`src/rtl/rca_adder_16bit_if.sv`:
```
// -----------------------------------------------------------------------------
// rca_adder_16bit_if
// Operand/result bundle for the ripple-carry adder stage.
//
// Signals:
//   in_valid  : operands a/b are valid this cycle (master -> slave)
//   a, b      : unsigned operands, WIDTH bits       (master -> slave)
//   sum       : registered (a+b) mod 2^WIDTH        (slave -> master)
//   cout      : registered carry out of the MSB     (slave -> master)
//   out_valid : sum/cout hold a freshly captured result (slave -> master)
//
// Modports:
//   master : the block that supplies operands and consumes results
//   slave  : the adder itself
// -----------------------------------------------------------------------------
interface rca_adder_16bit_if #(
    parameter int WIDTH = 16
);
    logic             in_valid;
    logic [WIDTH-1:0] a;
    logic [WIDTH-1:0] b;
    logic [WIDTH-1:0] sum;
    logic             cout;
    logic             out_valid;

    modport master (
        output in_valid,
        output a,
        output b,
        input  sum,
        input  cout,
        input  out_valid
    );

    modport slave (
        input  in_valid,
        input  a,
        input  b,
        output sum,
        output cout,
        output out_valid
    );
endinterface

```
`src/rtl/rca_adder_16bit.sv`:
```
// -----------------------------------------------------------------------------
// rca_adder_16bit
// Unsigned ripple-carry adder with a registered result; accumulate/add stage
// of the FIR datapath. The sum is built from an explicit chain of 1-bit full
// adders, carry rippling from bit 0 up to bit WIDTH-1, with no carry-in.
//
// Ports:
//   clk   : system clock, rising edge active
//   rst_n : asynchronous reset, active low; clears sum/cout/out_valid at once
//   bus   : slave side of rca_adder_16bit_if
//             in_valid, a, b        -> operands sampled on the rising edge
//             sum, cout, out_valid  <- registered result, 1-cycle latency
//
// When in_valid is low the result registers hold their last value and only
// out_valid drops, so downstream logic can keep reading the previous sum.
// All outputs come straight from flops; there is no combinational path from
// operands to outputs.
// -----------------------------------------------------------------------------
module rca_adder_16bit #(
    parameter int WIDTH = 16
) (
    input  logic                 clk,
    input  logic                 rst_n,
    rca_adder_16bit_if.slave     bus
);

    // Ripple chain: w_carry[0] is the (absent) carry-in, tied to zero.
    logic [WIDTH:0]   w_carry;
    logic [WIDTH-1:0] w_sum;

    logic [WIDTH-1:0] r_sum;
    logic             r_cout;
    logic             r_out_valid;

    assign w_carry[0] = 1'b0;

    genvar gi;
    generate
        for (gi = 0; gi < WIDTH; gi++) begin : g_full_adder
            logic w_a;
            logic w_b;
            logic w_c;

            assign w_a = bus.a[gi];
            assign w_b = bus.b[gi];
            assign w_c = w_carry[gi];

            assign w_sum[gi]      = w_a ^ w_b ^ w_c;
            assign w_carry[gi+1]  = (w_a & w_b) | (w_a & w_c) | (w_b & w_c);
        end
    endgenerate

    always_ff @(posedge clk or negedge rst_n) begin
        if (!rst_n) begin
            r_sum       <= '0;
            r_cout      <= 1'b0;
            r_out_valid <= 1'b0;
        end else begin
            r_out_valid <= bus.in_valid;
            if (bus.in_valid) begin
                r_sum  <= w_sum;
                r_cout <= w_carry[WIDTH];
            end
        end
    end

    assign bus.sum       = r_sum;
    assign bus.cout      = r_cout;
    assign bus.out_valid = r_out_valid;

endmodule

```
`src/flat_wrapper.sv`:
```
// flat-port wrapper written by rule: the top's interface ports become plain ports
module rca_adder_16bit_flat 
#(
    parameter int WIDTH = 16
)
  (clk, rst_n, bus_in_valid, bus_a, bus_b, bus_sum, bus_cout, bus_out_valid);
  rca_adder_16bit_if #(.WIDTH(WIDTH)) bus_i ();
  input  logic clk;
  input  logic rst_n;
  input wire logic [$bits(bus_i.in_valid)-1:0] bus_in_valid;
  input wire logic [$bits(bus_i.a)-1:0] bus_a;
  input wire logic [$bits(bus_i.b)-1:0] bus_b;
  output wire logic [$bits(bus_i.sum)-1:0] bus_sum;
  output wire logic [$bits(bus_i.cout)-1:0] bus_cout;
  output wire logic [$bits(bus_i.out_valid)-1:0] bus_out_valid;
  assign bus_i.in_valid = bus_in_valid;
  assign bus_i.a = bus_a;
  assign bus_i.b = bus_b;
  assign bus_sum = bus_i.sum;
  assign bus_cout = bus_i.cout;
  assign bus_out_valid = bus_i.out_valid;
  rca_adder_16bit #(.WIDTH(WIDTH)) u_core (.clk(clk), .rst_n(rst_n), .bus(bus_i));
endmodule
```
`config.mk`:
```
export PLATFORM = ihp-sg13g2
export DESIGN_NAME = rca_adder_16bit_flat
export DESIGN_NICKNAME = d
export VERILOG_FILES = /design/src/rtl/rca_adder_16bit_if.sv /design/src/rtl/rca_adder_16bit.sv /design/src/flat_wrapper.sv
export SDC_FILE = /design/constraint.sdc
export NUM_CORES = 1
export LEC_CHECK = 0
export BUFFER_PORTS_ARGS = -buffer_cell sg13g2_buf_1
export CAP_MARGIN = 20
export CORE_MARGIN = 22
export CORE_UTILIZATION = 40
export CTS_BUF_LIST = sg13g2_buf_8
export DETAILED_ROUTE_END_ITERATION = 6
export HOLD_SLACK_MARGIN = 0.15
export PLACE_DENSITY = 0.67
export SLEW_MARGIN = 15
export SYNTH_ARGS = -nofsm -noshare
export SYNTH_HDL_FRONTEND = slang
export SYNTH_SLANG_ARGS = --single-unit
```
`constraint.sdc`:
```
create_clock -name clk -period 1.9 [get_ports clk]
set_clock_uncertainty 0.15 [all_clocks]
set_input_delay 0.38 -clock clk [delete_from_list [all_inputs] [get_ports clk]]
set_output_delay 0.38 -clock clk [all_outputs]
set_load 0.005 [all_outputs]
```
* Word-level counts from Yosys, hierarchy flattened
Index checks and enable logic that the tools add are counted.
Operators by class: bitwise gates (word level) 107
Operators with widths (number):
- 1-bit bitwise AND | 46
- 1-bit bitwise XOR | 31
- 1-bit OR | 30
Storage, ports and cells: register bits 18, input bits 35, output and inout port bits 18, word-level logic and storage cells 110

* Depth between registers and ports, before layout
Gate-level depths: netlist of run 1.
word-level depth 46, mapped depth 12, mapped depth without buffers 12

* Worst setup path before layout of run 1
No wires, ideal clock.
path kind input-to-reg, start input bus_a[1], end register u_core.r_sum[14] (netlist: u_core.bus.sum[14]), data arrival time 1.710 ns, slack -0.079 ns, cell stages on the path 12, path buffers 0, cell sequence or2_1 a221oi_1 o21ai_1 o21ai_1 a21oi_1 nor2_2 a22oi_1 nor3_2 a221oi_1 nor2_2 xnor2_1 mux2_1
On the way: longest elaborated chain between the ends 40, elaborated cells between the ends (all ways) 53
RTL lines:
- start: declaration | RTL line flat_wrapper.sv:11 | input wire logic [$bits(bus_i.a)-1:0] bus_a;
- 1-bit bitwise AND | RTL line rca_adder_16bit.sv:49 | assign w_carry[gi+1] = (w_a & w_b) | (w_a & w_c) | (w_b & w_c);
- 1-bit OR (*) (2 in series) | RTL line rca_adder_16bit.sv:49
- 1-bit bitwise AND | RTL line rca_adder_16bit.sv:49
- 1-bit OR | RTL line rca_adder_16bit.sv:49
- 1-bit OR (*) | RTL line rca_adder_16bit.sv:49
- 1-bit bitwise AND | RTL line rca_adder_16bit.sv:49
- 1-bit OR | RTL line rca_adder_16bit.sv:49
- 1-bit OR (*) | RTL line rca_adder_16bit.sv:49
- (+23 left out)
- 1-bit OR (*) | RTL line rca_adder_16bit.sv:49
- 1-bit bitwise AND | RTL line rca_adder_16bit.sv:49
- 1-bit OR | RTL line rca_adder_16bit.sv:49
- 1-bit OR (*) | RTL line rca_adder_16bit.sv:49
- 1-bit bitwise AND | RTL line rca_adder_16bit.sv:49
- 1-bit OR | RTL line rca_adder_16bit.sv:49
- 1-bit OR (*) | RTL line rca_adder_16bit.sv:49
- 1-bit bitwise XOR (*) | RTL line rca_adder_16bit.sv:48 | assign w_sum[gi] = w_a ^ w_b ^ w_c;
- end signal: assignment | RTL line rca_adder_16bit.sv:61 | r_sum <= w_sum;
- end: declaration | RTL line rca_adder_16bit.sv:31 | logic [WIDTH-1:0] r_sum;
Every way passes the cells marked *; elsewhere a longest branch is shown, timed or not. A chain may end at the register's enable or synchronous reset.

* Worst setup path after layout of run 1
start input bus_a[0], end register u_core.r_sum[15] (netlist: u_core.bus.sum[15])
On the way: longest elaborated chain between the ends 44, elaborated cells between the ends (all ways) 58
RTL lines (RTL line):
- 1-bit bitwise AND (*) | rca_adder_16bit.sv:49
- 1-bit bitwise AND | rca_adder_16bit.sv:49
- 1-bit OR | rca_adder_16bit.sv:49
- 1-bit OR (*) | rca_adder_16bit.sv:49
- 1-bit bitwise AND | rca_adder_16bit.sv:49
- 1-bit OR | rca_adder_16bit.sv:49
- 1-bit OR (*) | rca_adder_16bit.sv:49
- 1-bit bitwise AND | rca_adder_16bit.sv:49
- (+28 left out)
- 1-bit OR (*) | rca_adder_16bit.sv:49
- 1-bit bitwise AND | rca_adder_16bit.sv:49
- 1-bit OR | rca_adder_16bit.sv:49
- 1-bit OR (*) | rca_adder_16bit.sv:49
- 1-bit bitwise AND | rca_adder_16bit.sv:49
- 1-bit OR | rca_adder_16bit.sv:49
- 1-bit OR (*) | rca_adder_16bit.sv:49
- 1-bit bitwise XOR (*) | rca_adder_16bit.sv:48
Marks and branches as above.

==> results.ini, run 1 <==
[run_status]
outcome = complete, but fails checks
violations = setup timing

[detailed_routing]
wl_metal4_um = 175
route.layer.metal2.wl_um = 3540
avgRoutedWirePerCell_um = 19.9
vias = 1611
viasPerCell = 5.32
ant_nets = 0
first_pass_iters = 4
drt_iter0_markers = 89
drc_errors = 0
wl_metal3_um = 2310
drt-total-wl_um = 6030

[setup_path]
arrival_ps = 1790
path_max_fanout = 4
crit_type = input port to register
cp.required_ps = 1760
cp-start-kind = input port
worstSetupEndpointType = register

[yosys]
syn-num-nets = 213
synth-xor-area-share = 0.172
netlist_instances = 178
synth.distinct_cells = 25
synth_area_per_cell_um2 = 14.3
synth-compound-area-share = 0.169
synth_comb_area_leader = simple AND/OR/NAND/NOR gates
muxShareOfSynthArea = 0.0501
synth-seq-cells = 18
ys_warn_count = 1
netlist_area_um2 = 2540
yosysSeqAreaShare = 0.348
synth_simple_gate_area_frac = 0.232

[sta]
period_needed_ps = 1930
finalSetupViolCount = 4
final.setup.tns_ps = -76.2
final_max_slew_viol_count = 0
worst_pin_slew_ps = 227
setup_slack_ps = -29.5
slew-limit-headroom = 0.909
rsz0062_at_grt = true
fmaxAchievable_ghz = 0.518
hold_viol_final = 0
min_period_over_period = 1.02
drv_fanout = 0

[floorplanning]
die_h_um = 124
dieArea_um2 = 15300
num_tap_cells = 0
io_pins = 53
rows = 20
start_util = 0.424
die_x_um = 124
core_area_um2 = 5990

[worst_hold_path]
min_path_type = register to register

[pwr]
leakage_uw = 0.164
finalPower_uw = 1240
p_per_area_nw_per_um2 = 328
irDropWorstVdd_mv = 3.82

[clock_tree]
clkTransAtPathRegs_ps = 20
h-tree-depth = 2
cts_max_path_buffers = 2
clk_latency_ps = 140
numCtsBuffers = 5
clockRootBuffer = buf_8
numClockSinks = 18
cts_tree = done

[cells_and_area]
syn_to_final_growth_pct = 49.4
diodes = 0
stdcell_count = 303
final_area_um2 = 3790
drive_gt1_frac = 0.0858
finalNetCount = 338

[place]
dpl.hpwl_um = 4510
place_inst = 265
pre_cts_slack_ps = -195
place_area_um2 = 3170
port_buffers = 52
gp_congestion = 0.505

[grt]
grt_start_max_net_pins = 9
grt.overflow.total = 0
grt_pass1_vias = 1693
grt_pass1_wl_um = 9880
track_usage = 0.0558
grt_antenna_before_repair = 0

[job]
max_cap_violations = 0

worst paths after layout:
| kind | start | to | slack [ps] | cells past startpoint |
|---|---|---|---|---|
| min reg2reg | u_core.bus.sum[9]$_DFFE_PN0P_ | u_core.bus.sum[9]$_DFFE_PN0P_ | 150 | 2 |
| max reg2reg | u_core.bus.sum[10]$_DFFE_PN0P_ | u_core.bus.sum[10]$_DFFE_PN0P_ | 990 | 3 |
| min | u_core.bus.sum[9]$_DFFE_PN0P_ | u_core.bus.sum[9]$_DFFE_PN0P_ | 150 | 2 |
| max | bus_a[0] | u_core.bus.sum[15]$_DFFE_PN0P_ | -30 | 15 |
| max in group asynchronous | rst_n | u_core.bus.sum[9]$_DFFE_PN0P_ | 910 | 2 |
| min in group asynchronous | rst_n | u_core.bus.sum[14]$_DFFE_PN0P_ | 410 | 1 |
state kept, by name (all words and copies together), names as in the netlist:
signal and flops:
u_core.bus.sum 16, u_core.bus.cout 1, u_core.bus.out_valid 1
Yosys cell counts:
cell	number	area (um^2)
xnor2_1	24	348
dfrbpq_1	18	882
a21oi_1	17	154
nor2_1	16	116
o21ai_1	15	136
nand2_1	14	102
nor3_1	8	72.6
mux2_1	7	127
nand3_1	7	63.5
buf_1	6	43.5
inv_1	6	32.7
or2_1	6	54.4
xor2_1	6	87.1
and2_1	5	45.4
a21o_1	4	50.8
a22oi_1	4	43.4
a221oi_1	3	43.5
nand4_1	2	21.8
nor2_2	2	21.8
nor2b_1	2	18.1
nor4_1	2	21.8
and2_2	1	10.9
nand2b_1	1	9.07
nand2b_2	1	14.5
nor3_2	1	16.3
critical path, cell delays in order:
cell and delay, ps:
buf_16 50, and2_2 100, a221oi_1 90, o21ai_1 120, o21ai_1 90, buf_2 100, o21ai_1 40, nand4_1 190
a22oi_1 140, nor3_2 60, a221oi_1 120, nor2_2 100, buf_1 80, o21ai_1 40, nand3_1 90
stage by stage:
| step | util | hold slack (ps) |
|---|---|---|
| 2_1_floorplan | - | 132 |
| 3_3_place_gp | 0.530 | 133 |
| 3_5_place_dp | 0.530 | 136 |
| 4_1_cts | 0.614 | 153 |
| 5_1_grt | 0.633 | 168 |
| 6_report | 0.633 | 148 |
report_power, final:
group          internal (uW)  switching (uW)
Clock                    196            96.2
Combinational            180             147
Sequential               602            21.6
kinds of logic (layout without fill, tap and decap cells):
group                  count (synthesis)  in the layout
flip-flops                            18             18
buffers and inverters                 12            137
AO/OA/AOI/OAI                         43             43
multiplexers                           7              7
AND/OR/NAND/NOR                       68             68
XOR/XNOR                              30             30
layer usage:
| layer | global-route usage | part of all wire |
|---|---|---|
| Metal2 | 0.150 | 0.59 |
| Metal3 | 0.0792 | 0.38 |
| Metal5 | 0 | 0.0010 |
| Metal4 | 0.00366 | 0.029 |
placed cells by master, fill, tap and decap left out, drive strengths merged:
cell         instances
mux2                 7
nand2               14
or2                  6
nand3                7
nand4                2
o21ai               15
a221oi               3
dlygate4sd3          3
nor3                 9
nor4                 2
a21oi               17
and2                 6
inv                  8
buf                126
nand2b               2
nor2b                2
a22oi                4
xor2                 6
nor2                18
dfrbpq              18
xnor2               24
a21o                 4
final cells by class:
class	instances	area, um^2
Multi-Input combinational cell	148	1590
Timing Repair Buffer	124	1150
Sequential cell	18	882
Clock buffer	5	118
Clock inverter	2	10.9
Fill cell	324	2200
Inverter	6	32.7
what timing repair did:
| item | in CTS | in global routing |
|---|---|---|
| pin swaps | 15 | 15 |
| setup endpoints to repair | 5 | 8 |
| endpoints found under the hold margin | 3 | 0 |
| setup buffers | 32 | 1 |
| hold buffers | 3 | 0 |
| resized for setup | 12 | 16 |
(Power assumes the default switching activity.)
==> inputs of run 2 (changes only) <==
--- a/config.mk
+++ b/config.mk
@@ -6,13 +6,12 @@
 export NUM_CORES = 1
 export LEC_CHECK = 0
 export BUFFER_PORTS_ARGS = -buffer_cell sg13g2_buf_1
-export CAP_MARGIN = 20
 export CORE_MARGIN = 22
 export CORE_UTILIZATION = 40
 export CTS_BUF_LIST = sg13g2_buf_8
 export DETAILED_ROUTE_END_ITERATION = 6
 export HOLD_SLACK_MARGIN = 0.15
-export PLACE_DENSITY = 0.67
+export PLACE_DENSITY = 0.7
 export SLEW_MARGIN = 15
 export SYNTH_ARGS = -nofsm -noshare
 export SYNTH_HDL_FRONTEND = slang
==> results.ini, run 2 (same netlist as run 1, synthesis figures left out) <==
[run_status]
outcome = complete, but fails checks
violations = setup timing

[clock_tree]
cts_tree = done
clockRootBuffer = buf_8
h-tree-depth = 2  ; unchanged
numClockSinks = 18  ; unchanged
cts_max_path_buffers = 2  ; unchanged
clkTransAtPathRegs_ps = 30  ; about the same
clk_latency_ps = 140  ; about the same
numCtsBuffers = 5  ; unchanged

[sta]
holdWs_ps = 151  ; +2.94 ps
final_max_slew_viol_count = 0  ; unchanged
finalSetupViolCount = 5  ; +1
final.setup.tns_ps = -205  ; -128 ps
worst_pin_slew_ps = 232  ; +5.47 ps
period_needed_ps = 1950  ; +16.3 ps
min_period_over_period = 1.02  ; +0.00858
drv_fanout = 0  ; unchanged
hold_viol_final = 0  ; unchanged
fmaxAchievable_ghz = 0.514  ; -0.84%
rsz0062_at_grt = true
slew-limit-headroom = 0.907  ; -0.00218
setup_slack_ps = -45.8  ; -16.3 ps

[worst_hold_path]
hp-start = u_core.bus.sum[9]$_DFFE_PN0P_
min_path_type = register to register

[pwr]
irDropWorstVdd_mv = 3.40  ; -11%
leakage_uw = 0.171  ; +4.8%
p_per_area_nw_per_um2 = 348  ; +6.0%

[place]
dpl.hpwl_um = 4640  ; +2.9%
gp_congestion = 0.528  ; +4.5%
port_buffers = 52  ; unchanged
place_area_um2 = 3180  ; +0.11%
pre_cts_slack_ps = -208  ; -13.7 ps

[cells_and_area]
diodes = 0  ; unchanged
finalNetCount = 314  ; -7.1%
final_area_um2 = 3550  ; -6.3%
mostFrequentLayoutCell = buf_1
largest_reg_flops = 16  ; unchanged
final_cell_mix = buf_1 (87), xnor2_1 (24), dfrbpq_1 (18)
fin_util = 0.593  ; -0.0397
syn_to_final_growth_pct = 40.0
drive_gt1_frac = 0.0968  ; +0.0110

[setup_path]
path_max_fanout = 4  ; unchanged
arrival_ps = 1820  ; +30 ps
critPathSlowestCell = a221oi_1
cp.required_ps = 1770  ; about the same
r2r_start = u_core.bus.sum[3]$_DFFE_PN0P_
path_cells = buf_16, or2_1, a221oi_1, o21ai_1, o21ai_1, buf_2, o21ai_1, nand4_1, a22oi_1, nor3_2, a221oi_1, nor2_2, xnor2_1, mux2_1
cp_slowest_stage_delay_ps = 210  ; +20 ps
path_delay_family = compound AO/OA/AOI/OAI gates
cp.buffers_inverters = 2  ; -1
crit_top_cell = o21ai_1
worstSetupStartpoint = bus_a[1]
cp-start-kind = input port
worstSetupEndpointType = register
crit_type = input port to register

[detailed_routing]
drt-total-wl_um = 5790  ; -3.9%
avgRoutedWirePerCell_um = 20.8  ; +4.3%
first_pass_iters = 4  ; unchanged
drc_errors = 0  ; unchanged
viasPerCell = 5.39  ; +1.3%
vias = 1503  ; -6.7%
drt_iter0_markers = 70  ; -21%
ant_nets = 0  ; unchanged

[grt]
grt_start_max_net_pins = 9  ; unchanged
track_usage = 0.0521  ; -0.00368
grt_pass1_vias = 1511  ; -11%
grt_pass1_wl_um = 8980  ; -9.1%
metal2_usage = 0.131  ; -0.0192
grt_use_metal4 = 0  ; -0.00366
grt.overflow.total = 0  ; unchanged
busiest_layer = Metal2
grt_antenna_before_repair = 0  ; unchanged
use_metal3 = 0.0835  ; +0.00435

[floorplanning]
die_x_um = 124  ; unchanged
num_tap_cells = 0  ; unchanged
io_pins = 53  ; unchanged
dieArea_um2 = 15300  ; unchanged
start_util = 0.424  ; unchanged
die_h_um = 124  ; unchanged
core_area_um2 = 5990  ; unchanged
rows = 20  ; unchanged

[job]
max_cap_violations = 0  ; unchanged

run 2: cell types whose count changed in the layout (fill, tap and decap cells not counted):
cell,change
buf_16,-1
nor2_1,+1
dlygate4sd3_1,-2
buf_1,-21
nand2_2,+3
buf_8,-1
buf_2,+1
nor2_2,-1
nand2_1,-3
run 2: power by group:
group,internal [uW],switching (uW)
combinational,162,144
clock,197,108
sequential,602,22.5
total,960,274
run 2: cell type report:
type,count,area [um^2]
fill,346,2440
multi-input combinational,148,1600
timing repair buffer,100,909
sequential,18,882
clock buffer,5,118
inverter,6,32.7
clock inverter,2,10.9
run 2: metrics by stage:
stage                     std cells  total power (uW)
after floorplan                 178               775
after global placement          266               902
after detailed placement        266               907
after CTS                       276              1230
after global routing            279              1300
final                           279              1230
run 2: metal layers:
metal	vias up	wire (um)	share of wire
Metal1	833	-	-
Metal2	654	3250	0.56
Metal3	16	2490	0.43
Metal4	0	50	0.0086
Metal5	-	0	0
run 2: worst paths after layout:
path | end | depth (start not counted) | slack [ps]
worst max-delay path | u_core.bus.sum[14]$_DFFE_PN0P_ | 14 | -50
worst min-delay path | u_core.bus.sum[9]$_DFFE_PN0P_ | 2 | 150
worst max register to register | u_core.bus.sum[3]$_DFFE_PN0P_ | 3 | 980
worst min register to register | u_core.bus.sum[9]$_DFFE_PN0P_ | 2 | 150
max in group asynchronous | u_core.bus.sum[11]$_DFFE_PN0P_ | 2 | 900
min in group asynchronous | u_core.bus.out_valid$_DFF_PN0_ | 1 | 400
run 2: tightest hold or removal path, cell delays in order (launching register included):
cell and delay [ps]:
dfrbpq_1 180, nor2_1 60, a21oi_1 30
run 2: timing repair:
| action | 4_1_cts | 5_1_grt |
|---|---|---|
| endpoints found under the setup margin | 4 | 8 |
| pin swaps | 13 | 15 |
| setup buffers | 2 | 3 |
| hold buffers | 1 | 0 |
| hold endpoints to repair | 1 | 0 |
| resized for setup | 15 | 10 |
| cloned | 0 | 0 |
